--- src/rtl/common_pkg.sv ---
// Shared types and sizing constants for the front-end pipeline.
package common;

    typedef struct packed {
        logic [63:0] pc;
        logic [31:0] instr;
    } fetch_entry_t;

    localparam int FETCHQ_DEPTH = 4;

endpackage

--- src/rtl/fetch_queue.sv ---
// Fetch-to-decode instruction queue: captures {pc, instr} pairs from fetch and
// presents them in program order to decode; a flush drops every held entry.
module fetch_queue
    import common::*;
#(
    parameter  int DEPTH = FETCHQ_DEPTH,
    localparam int AW    = $clog2(DEPTH)
) (
    input  logic          clk,
    input  logic          rst,
    input  logic          in_valid,
    input  logic [63:0]   in_pc,
    input  logic [31:0]   in_instr,
    output logic          in_ready,
    input  logic          flush,
    output logic          out_valid,
    output logic [63:0]   out_pc,
    output logic [31:0]   out_instr,
    input  logic          out_ready,
    output logic [AW:0]   count
);

    localparam logic [AW:0] FULL_COUNT = (AW + 1)'(DEPTH);

    fetch_entry_t r_mem [DEPTH];
    logic [AW-1:0] r_rd_ptr;
    logic [AW-1:0] r_wr_ptr;
    logic [AW:0]   r_count;

    logic w_in_ready;
    logic w_out_valid;
    logic w_push;
    logic w_pop;

    // Handshake flags come only from registered count, so no in_* or
    // out_ready input reaches them combinationally.
    assign w_in_ready  = (r_count != FULL_COUNT);
    assign w_out_valid = (r_count != '0);
    assign w_push      = in_valid & w_in_ready & ~flush;
    assign w_pop       = w_out_valid & out_ready & ~flush;

    always_ff @(posedge clk or negedge rst) begin
        if (!rst) begin
            r_rd_ptr <= '0;
            r_wr_ptr <= '0;
            r_count  <= '0;
            for (int i = 0; i < DEPTH; i++) begin
                r_mem[i] <= '0;
            end
        end else if (flush) begin
            // Storage is left as-is; resetting the pointers is enough to drop it.
            r_rd_ptr <= '0;
            r_wr_ptr <= '0;
            r_count  <= '0;
        end else begin
            if (w_push) begin
                r_mem[r_wr_ptr] <= '{pc: in_pc, instr: in_instr};
                r_wr_ptr        <= r_wr_ptr + AW'(1);
            end
            if (w_pop) begin
                r_rd_ptr <= r_rd_ptr + AW'(1);
            end
            case ({w_push, w_pop})
                2'b10:   r_count <= r_count + (AW + 1)'(1);
                2'b01:   r_count <= r_count - (AW + 1)'(1);
                default: r_count <= r_count;
            endcase
        end
    end

    assign in_ready  = w_in_ready;
    assign out_valid = w_out_valid;
    assign out_pc    = r_mem[r_rd_ptr].pc;
    assign out_instr = r_mem[r_rd_ptr].instr;
    assign count     = r_count;

endmodule

--- config.mk ---
export PLATFORM = ihp-sg13g2
export DESIGN_NAME = fetch_queue
export DESIGN_NICKNAME = d
export VERILOG_FILES = /design/src/rtl/common_pkg.sv /design/src/rtl/fetch_queue.sv
export SDC_FILE = /design/constraint.sdc
export NUM_CORES = 1
export LEC_CHECK = 0
export ABC_AREA = 1
export BUFFER_PORTS_ARGS = -buffer_cell sg13g2_buf_2
export CAP_MARGIN = 20
export CORE_AREA = 30 30 267 270
export CTS_BUF_LIST = sg13g2_buf_4 sg13g2_buf_8
export CTS_CLUSTER_DIAMETER = 40
export DETAILED_ROUTE_END_ITERATION = 10
export DIE_AREA = 0 0 297 300
export PLACE_DENSITY = 0.81
export SYNTH_ARGS = -nofsm -noshare
export SYNTH_HDL_FRONTEND = slang
export SYNTH_SLANG_ARGS = --single-unit
--- constraint.sdc ---
create_clock -name clk -period 1.7 [get_ports clk]
set_input_delay 0.51 -clock clk [delete_from_list [all_inputs] [get_ports clk]]
set_output_delay 0.51 -clock clk [all_outputs]
set_load 0.02 [all_outputs]
==> metrics, run 1 <==
status complete, but fails checks; failing checks fanout limit, setup timing; reg2reg setup slack 0.28 ns; Layout area overhead 23.7%; Pwr Total 33.5 mW; Antenna Nets Post-Route 0; num tapcells 0; Worst path max stage delay 0.23 ns; gr ovfl total 0; peak supply drop 20.3 mV; Hold Path Sink r_mem[100]; Synth Instances 1936; PortBufs 201; Netlist cell types 21; Max-Cap Viols 0; Worst Skew 0.0159 ns; Critical Path Fanout Max 6; Worst Hold Depth 2; static leakage 1340 nW; Startpoint Class flip-flop; CTS tree built; fmax 577 MHz; final WL 75000 µm; Avg Inst Size Synth 17.2 µm²; ys flop type dfrbpq_1; routed via count 16.5k; most common cell in the netlist nand2_1; Max Buffers Root-to-Sink 3; min cycle time layout 1.73 ns; Antenna diodes 0; hold-fix buffers at CTS 0; Synth area leader dfrbpq_1; top-area cell type share of the netlist area 57.5%; Reg2Reg Depth 10; clock latency on the worst-skew pair 0.34 ns; I/O pin cnt 202; Placer Congestion 0.537; Final setup violation count 10; 1st-iter DRT viols 1120; clock transition at the registers of the reported paths 0.03 ns; FP Rows 63; H-tree levels 4; Final Cycle Share 102%; first-pass GRT wire length 109000 µm; antenna violations before repair 0; syn_nets 2037; Worst-Margin Slew 0.253 ns; top cells by area, synth dfrbpq_1 (58%), nand2_1 (13%), o21ai_1 (11%); Hold Path Origin r_mem[100]; CTS root buf buf_8; slowest CP cell dfrbpq_2; number of fill cells 2236; RSZ-0062 raised after global routing yes; final worst setup slack -0.0332 ns; pwr/cell area 813 nW/µm²; synthesized flop and latch total 391; max-fanout violation count 1; 1st-pass router iterations 5; hold slack 0.287 ns; Yosys Warn Count 1; GR Util All Layers 10.1%; fraction of layout cells with a size suffix above 1 26.4%; R2R Path Start count[0]; Die Height 300 µm; worst setup path class flip-flop to output pin; worst relative slew slack 89.9%; Starting Density 59.1%; pin count of the biggest net entering global routing 17; Avg Vias per Cell 6.55; drt drc 0; max-slew violation count 0; die width 297 µm; HP Class flip-flop to flip-flop; critical path cell sequence buf_2, buf_8, buf_16, buf_16, a21oi_1, a22oi_1, buf_2; CP Capture Type output pin; DP HPWL 53700 µm; sequential area share after synthesis 57.5%; clock buffer count from CTS 88; reg-to-reg endpoint r_mem[123]; Synth Cell Area 33300 µm²; vias in the first global route 15.7k; core area 56400 µm²; Final nets 2556; Worst EP required 1.19 ns; Final Hold Vio Count 0; clk sinks 391; die area 89100 µm²; routed length per instance 29.8 µm; Worst EP arrival 1.22 ns; synth cell count leaders nand2_1 (590), dfrbpq_1 (391), o21ai_1 (389), a21oi_1 (196), inv_1 (105)
-- logic make-up (layout without fill, tap and decap cells) --
| family | Yosys count | in the layout | share of synthesized area [%] |
|---|---|---|---|
| XOR/XNOR | 1 | 1 | 0.0436 |
| flip-flops | 391 | 391 | 57.5 |
| buffers and inverters | 257 | 833 | 9.99 |
| AO/OA/AOI/OAI | 681 | 681 | 19.1 |
| AND/OR/NAND/NOR | 606 | 606 | 13.3 |
-- placed cells by master, fill, tap and decap left out --
master    count
nand2_1     567
o21ai_1     389
dfrbpq_1    389
buf_2       268
buf_8       180
buf_1       170
inv_1       116
a21oi_1     110
a22oi_1      96
a21oi_2      86
buf_4        41
buf_16       27
nand2_2      25
inv_4        16
inv_2        14
nand3_1       5
nor2_2        2
nand2b_1      2
nor3_1        2
dfrbpq_2      2
nand2b_2      1
xor2_1        1
nand4_1       1
nor2b_1       1
inv_8         1
-- sequential cells by signal, indices dropped and copies added, names as in the netlist --
| signal | cells |
|---|---|
| r_mem | 384 |
| count | 3 |
| r_rd_ptr | 2 |
| r_wr_ptr | 2 |
-- repair_timing --
action / 4_1_cts / 5_1_grt
pin swaps: 36 / 81
endpoints found under the setup margin: 96 / 96
resized for setup: 146 / 194
setup buffers: 5 / 6
cloned: 0 / 0
hold endpoints to repair: 0 / 0
-- critical path, delay by kind of cell, from the launching register on --
| family | cells | cell delay [ns] |
|---|---|---|
| buffers and inverters | 5 | 0.47 |
| flip-flops | 1 | 0.23 |
| AO/OA/AOI/OAI | 2 | 0.19 |
-- power by group --
| part | switching [mW] | internal (mW) | total (mW) |
|---|---|---|---|
| sequential | 1.16 | 16.4 | 17.6 |
| clock | 2.91 | 4.72 | 7.62 |
| combinational | 4.54 | 3.71 | 8.25 |
-- worst max-delay path by stage --
stage                start          to  slack, ns  cells past startpoint
2_1_floorplan        flush  r_mem[319]       0.31                      8
3_3_place_gp   r_rd_ptr[1]   out_pc[4]       0.04                      6
3_5_place_dp   r_rd_ptr[1]  out_pc[35]       0.04                      6
4_1_cts        r_rd_ptr[1]  out_pc[35]      -0.07                      6
5_1_grt        r_rd_ptr[1]   out_pc[8]      -0.15                      7
6_report       r_rd_ptr[1]   out_pc[8]      -0.03                      7
-- layer usage --
metal,track usage [%],vias up,wire length (µm)
Metal2,25.4,7889,38900
Metal1,-,7922,-
Metal4,0.134,5,3800
Metal5,0,-,67
Metal3,15.9,642,32200
-- cell type report --
class	instances	area [µm²]	share of cell area, %
Clock buffer	106	2500	6.07
Inverter	106	590	1.43
Clock inverter	41	336	0.815
Multi-Input combinational cell	1288	11400	27.6
Sequential cell	391	19200	46.5
Timing Repair Buffer	580	7230	17.6
-- stage by stage --
stage	util [%]	area [µm²]	std cells	worst slack, ns	setup TNS, ns
floorplan	-	33300	1936	0.312	0
global placement	63.7	35900	2350	0.0371	0
detailed placement	63.7	35900	2355	0.0373	0
CTS	70.2	39600	2507	-0.0705	-3.48
global route	73.1	41200	2512	-0.146	-6.20
finish	73.1	41200	2512	-0.0332	-0.162
No activity file was read; power rests on OpenSTA's default activity.
==> inputs of run 2 (changes only) <==
CORE_AREA = 30 30 275 278   (was 30 30 267 270)
DIE_AREA = 0 0 305 308   (was 0 0 297 300)
PLACE_DENSITY = 0.77   (was 0.81)
==> run 2 against run 1 <==
The flow still finishes with violations (fanout limit, setup timing). Sequential cell count unchanged. Largest cell class unchanged. Sequential power about the same. Highest routed layer unchanged. Maximum frequency grew 0.88%. Final area increased by 0.66%. Routed wire length is 0.62% higher. Critical endpoint is now out_pc[63]. Critical path type unchanged. Via count decreased by 1.3%. Cell count decreased by 0.60%. Utilization fell by 4.0 points. Die area up 5.4%. Clock power increased by 2%. Sequential share of layout area fell by 0.30 points. Combinational power up 2%.
==> metrics, run 2 (synthesis results as in run 1) <==
status complete, but fails checks; failing checks fanout limit, setup timing; Starting Density 55.5% (-3.6 points); Worst EP required 1.19 ns (about the same); routed length per instance 30.2 µm (+1.2%); Critical Path Fanout Max 8 (+2); Final Hold Vio Count 0 (unchanged); Max-Cap Viols 0 (unchanged); die area 93900 µm² (+5.4%); CTS root buf buf_8; max reg flops 384 (unchanged); RSZ-0062 raised after global routing yes; Reg2Reg Depth 12 (+2); pwr/cell area 814 nW/µm² (+0.17%); Placed Instance Area 35700 µm² (-0.57%); commonest non-fill, non-tap cell in the layout nand2_1; R2R Path Start count[0]; Startpoint Class flip-flop; I/O pin cnt 202 (unchanged); most flop-heavy register r_mem; CTS tree built; HP Class flip-flop to flip-flop; core area 60000 µm² (+6.5%); cell count after placement 2330 (-1.1%); pin count of the biggest net entering global routing 17 (unchanged); max-slew violation count 0 (unchanged); 1st-iter DRT viols 1152 (+2.9%); Antenna Nets Post-Route 0 (unchanged); Worst Hold Depth 2 (unchanged); num tapcells 0 (unchanged); worst relative slew slack 89.6% (-0.32 points); Layout area overhead 24.5%; Worst EP arrival 1.21 ns (about the same); clock transition at the registers of the reported paths 0.03 ns (about the same); fmax 582 MHz (+0.88%); Final Cycle Share 101% (-0.88 points); reg-to-reg endpoint r_mem[263]; Max Buffers Root-to-Sink 3 (unchanged); worst setup path class flip-flop to output pin; H-tree levels 4 (unchanged); most frequent cells in the layout nand2_1 (564), o21ai_1 (389), dfrbpq_1 (389); vias in the first global route 15.8k (+0.93%); Avg Vias per Cell 6.50 (-0.73%); Placer Congestion 0.541 (+0.69%); Worst Skew 0.0142 ns (-0.00169 ns); first-pass GRT wire length 110000 µm (+0.96%); peak supply drop 17.4 mV (-14%); clock latency on the worst-skew pair 0.34 ns (about the same); drt drc 0 (unchanged); Final nets 2541 (-0.59%); antenna violations before repair 0 (unchanged); 1st-pass router iterations 5 (unchanged); max-fanout violation count 1 (unchanged); Worst-Margin Slew 0.261 ns (+0.00812 ns); PortBufs 201 (unchanged); Die Height 308 µm (+2.7%); Final setup violation count 11 (+1); GR Util All Layers 9.77% (-0.34 points); reg2reg setup slack 0.17 ns (-0.11 ns); CP Capture Point out_pc[63]; Antenna diodes 0 (unchanged); final WL 75400 µm (+0.62%); routed via count 16.2k (-1.3%); FP Rows 65 (+3.2%); Final Cell Area 41400 µm² (+0.66%); gr ovfl total 0 (unchanged); static leakage 1540 nW (+15%); clock buffer count from CTS 90 (+2.3%); DP HPWL 53800 µm (+0.18%); clk sinks 391 (unchanged); Final Non-Filler Cells 2497 (-0.60%); CP Capture Type output pin; fraction of layout cells with a size suffix above 1 26.5% (+0.078 points); final worst setup slack -0.0182 ns (+0.0150 ns); min cycle time layout 1.72 ns (-0.0150 ns); Worst Setup SP r_rd_ptr[0]; die width 305 µm (+2.7%)
[run 2: layout make-up]
cell class | count | area [µm²]
Clock buffer | 107 | 2520
Timing Repair Buffer | 563 | 7440
Sequential cell | 391 | 19200
Clock inverter | 42 | 354
Fill cell | 2596 | 18600
Inverter | 106 | 590
Multi-Input combinational cell | 1288 | 11400
[run 2: through the flow]
stage	hold slack, ns	worst slack, ns	power (mW)	setup TNS (ns)	utilization (%)
floorplan	0.266	0.312	21.3	0	-
global placement	0.277	0.0656	23.9	0	59.5
detailed placement	0.280	-0.110	24.2	-0.460	59.5
CTS	0.289	-0.0544	32.8	-1.22	66.5
global route	0.299	-0.118	35.0	-6.73	69.0
finish	0.287	-0.0182	33.8	-0.0811	69.0
[run 2: worst min-delay path by stage]
stage / endpoint / slack (ns) / start
global route: r_mem[381] / 0.30 / r_mem[381]
floorplan: r_mem[288] / 0.27 / r_mem[288]
detailed placement: r_mem[355] / 0.28 / r_mem[355]
finish: r_mem[297] / 0.29 / r_mem[297]
CTS: r_mem[355] / 0.29 / r_mem[355]
global placement: r_mem[173] / 0.28 / r_mem[173]
[run 2: routing by layer]
layer / vias to the layer above / track usage, % / routed length [µm]
Metal5: - / 0 / 59
Metal2: 7779 / 24.1 / 39000
Metal1: 7900 / - / -
Metal4: 8 / 0.0916 / 3300
Metal3: 553 / 15.7 / 33000
[run 2: critical path, cell delays in order, from the launching register on]
cell and delay, ns:
dfrbpq_2 0.22, buf_8 0.10, buf_16 0.09, buf_16 0.08, buf_16 0.07, a21oi_2 0.06
a22oi_1 0.12, buf_2 0.14
[run 2: timing repair]
item / CTS / global route
pin swaps: 44 / 72
gates resized for setup: 196 / 162
hold buffers: 0 / 0
endpoints found under the setup margin: 96 / 98
setup buffers: 4 / 14
[run 2: where the power goes]
| group | internal (mW) | switching, mW | total, mW |
|---|---|---|---|
| clock network | 4.77 | 2.98 | 7.75 |
| logic | 3.84 | 4.54 | 8.39 |
| registers | 16.4 | 1.18 | 17.6 |
| total | 25.1 | 8.70 | 33.8 |
==> inputs of run 3 (changes only) <==
ABC_AREA = not set   (was 1)
CORE_AREA = 30 30 268 271   (was 30 30 275 278)
DIE_AREA = 0 0 298 301   (was 0 0 305 308)
clock period = 1.78 ns   (was 1.7 ns; I/O delays follow)
==> run 3 against run 2 <==
Routed wire length fell by 24%. Critical path type unchanged. Die area fell by 4.5%. Clock power fell by 5.7%. The run ends with fanout limit unresolved.
==> metrics, run 3 <==
routed via count 9829 (-39%); most frequent cells in the layout dfrbpq_1 (389), mux2_1 (385), buf_2 (236); Netlist cell types 28 (+33%); Synth Cell Area 31200 µm² (-6.3%); P_int 21.8 mW (-13%); commonest non-fill, non-tap cell in the layout dfrbpq_1; status complete, but fails checks; min cycle time layout 1.73 ns; 1st-iter DRT viols 424 (-63%); Starting Density 55.1% (-0.31 points); Worst EP required 1.25 ns (+0.06 ns); Net Sw Power 5.03 mW (-42%); routed length per instance 38.8 µm (+28%); Antenna diodes 0 (unchanged); top-area cell type share of the netlist area 61.4% (+3.8 points); Max Buffers Root-to-Sink 3 (unchanged); Avg Inst Size Synth 31.6 µm² (+84%); PortBufs 201 (unchanged); clock transition at the registers of the reported paths 0.03 ns (about the same); failing checks fanout limit; Antenna Nets Post-Route 0 (unchanged); Startpoint Class flip-flop; Final setup violation count 0 (-11); core area 56600 µm² (-5.7%); clk sinks 391 (unchanged); Final Cell Area 37300 µm² (-10%); synth cell count leaders dfrbpq_1 (391), mux2_1 (385), mux4_1 (96), buf_2 (26), buf_8 (21); 1st-pass router iterations 4 (-1); CTS tree built; Die Height 301 µm (-2.3%); final WL 57000 µm (-24%); Metal2 WL 30300 µm (-22%); Worst-Margin Slew 0.279 ns (+0.0175 ns); max-fanout violation count 1 (unchanged); sequential area share after synthesis 61.4% (+3.8 points); CP Capture Type output pin; Metal4 routed WL 207 µm (-94%); Post-CTS Setup Bufs 0 (-4); Yosys Warn Count 1 (unchanged); Max-Cap Viols 0 (unchanged); drt drc 0 (unchanged); worst setup path class flip-flop to output pin; Synth area leader dfrbpq_1; routed wl Metal3 26500 µm (-20%); most common cell in the netlist dfrbpq_1; HP Class flip-flop to flip-flop; peak supply drop 7.55 mV (-57%); CTS root buf buf_8; fmax 577 MHz; FP Rows 63 (-3.1%); Placed Instance Area 34000 µm² (-4.7%); hold-fix buffers at CTS 0 (unchanged); Final nets 1514 (-40%); pwr/cell area 721 nW/µm² (-11%); max reg flops 384 (unchanged); Final Cycle Share 97.4%; gr ovfl total 0 (unchanged); Sequential Power Share 59.0% (+6.8 points); cell count after placement 1323 (-43%); most flop-heavy register r_mem; num tapcells 0 (unchanged); pin count of the biggest net entering global routing 17 (unchanged); antenna violations before repair 0 (unchanged); ys flop type dfrbpq_1; Layout area overhead 19.4%; Critical Path Fanout Max 7 (-1); fraction of layout cells with a size suffix above 1 29.4% (+3.0 points); hold slack 0.314 ns (+0.0277 ns); synthesized flop and latch total 391 (unchanged); die area 89700 µm² (-4.5%); Final Hold Vio Count 0 (unchanged); die width 298 µm (-2.3%); max-slew violation count 0 (unchanged); GR Util All Layers 8.21% (-1.6 points); I/O pin cnt 202 (unchanged); RSZ-0062 raised after global routing yes; Placer Congestion 0.548 (+1.3%); Synth Instances 987 (-49%); clock buffer count from CTS 88 (-2.2%); Clk pwr share 27.2% (+4.2 points); vias in the first global route 11.4k (-28%); Worst Skew 0.00767 ns (-0.00655 ns); combinational share of power 13.8% (-11 points); first-pass GRT wire length 86000 µm (-22%); switching share of total power 18.7% (-7.1 points); Final Non-Filler Cells 1468 (-41%); top cells by area, synth dfrbpq_1 (61%), mux2_1 (22%), mux4_1 (12%); Avg Vias per Cell 6.70 (+2.9%); fin util 65.8% (-3.2 points); worst relative slew slack 88.9% (-0.70 points); syn_nets 1088 (-47%); Worst EP arrival 1.20 ns (about the same); static leakage 1560 nW (+0.95%); H-tree levels 4 (unchanged); DP HPWL 43300 µm (-20%); Fin Setup TNS 0 ns (+0.0811 ns); clock latency on the worst-skew pair 0.33 ns (about the same)
==> run 3: cell count changes in the layout (fill, tap and decap cells not counted), sizes merged, moves of 2 or more <==
cell | previous run | this run
mux2 | 0 | 385
a21oi | 196 | 4
or3 | 0 | 2
nor4 | 0 | 2
nor2 | 2 | 8
a22oi | 96 | 0
nand2b | 3 | 0
mux4 | 0 | 96
buf | 670 | 515
inv | 148 | 41
nand2 | 592 | 6
o21ai | 389 | 1
==> run 3: area by class of cell <==
| type | instances | area [µm²] |
|---|---|---|
| clock buffer | 107 | 2520 |
| clock inverter | 38 | 332 |
| fill | 2317 | 19300 |
| inverter | 3 | 16.3 |
| multi-input combinational | 521 | 11000 |
| sequential | 391 | 19200 |
| timing repair buffer | 408 | 4180 |
==> run 3: per-layer routing <==
layer   global-route usage (%)  share of wire, %  vias to the layer above
Metal1                       -                 -                     5050
Metal2                    19.7                53                     4732
Metal4                  0.0192              0.36                        0
Metal5                       0                 0                        -
Metal3                    13.8                46                       47
==> run 3: cell families after synthesis <==
group	share of synthesized area (%)
multiplexers	34.1
buffers and inverters	3.23
XOR/XNOR	0.140
flip-flops	61.4
AO/OA/AOI/OAI	0.250
AND/OR/NAND/NOR	0.884
==> run 3: path summary, 6_finish.rpt <==
kind / start / end / slack [ns] / cells past startpoint
max in group asynchronous: rst / r_mem[33] / 0.79 / 4
worst min register to register: r_mem[85] / r_mem[85] / 0.31 / 1
worst max-delay path: r_rd_ptr[0] / out_pc[17] / 0.05 / 4
worst max register to register: count[0] / r_mem[73] / 0.50 / 6
worst min-delay path: r_mem[85] / r_mem[85] / 0.31 / 1
min in group asynchronous: rst / r_mem[366] / 0.58 / 2
==> run 3: worst max-delay path, stage by stage (launching register included) <==
cell and delay [ns]:
dfrbpq_2 0.20, buf_8 0.11, buf_2 0.15, mux4_1 0.28, buf_2 0.12
==> run 3: per-stage QoR <==
step                setup slack, ns  total power, mW
floorplan                     0.284             18.1
global placement              0.116             19.5
detailed placement           0.0624             19.6
CTS                        -0.00890             26.9
global route                -0.0421             27.7
finish                       0.0464             26.9
==> run 3: power groups by stage <==
| stage | Clock [mW] | Combinational, mW | Sequential (mW) |
|---|---|---|---|
| floorplan | 0 | 2.52 | 15.6 |
| global placement | 0 | 3.60 | 15.9 |
| detailed placement | 0 | 3.66 | 15.9 |
| CTS | 7.33 | 3.76 | 15.8 |
| global route | 7.69 | 3.99 | 16.0 |
| finish | 7.31 | 3.71 | 15.8 |
==> run 3: what timing repair did <==
| item | CTS | global route |
|---|---|---|
| gates cloned | 0 | 0 |
| setup endpoints to repair | 82 | 72 |
| resized for setup | 40 | 11 |
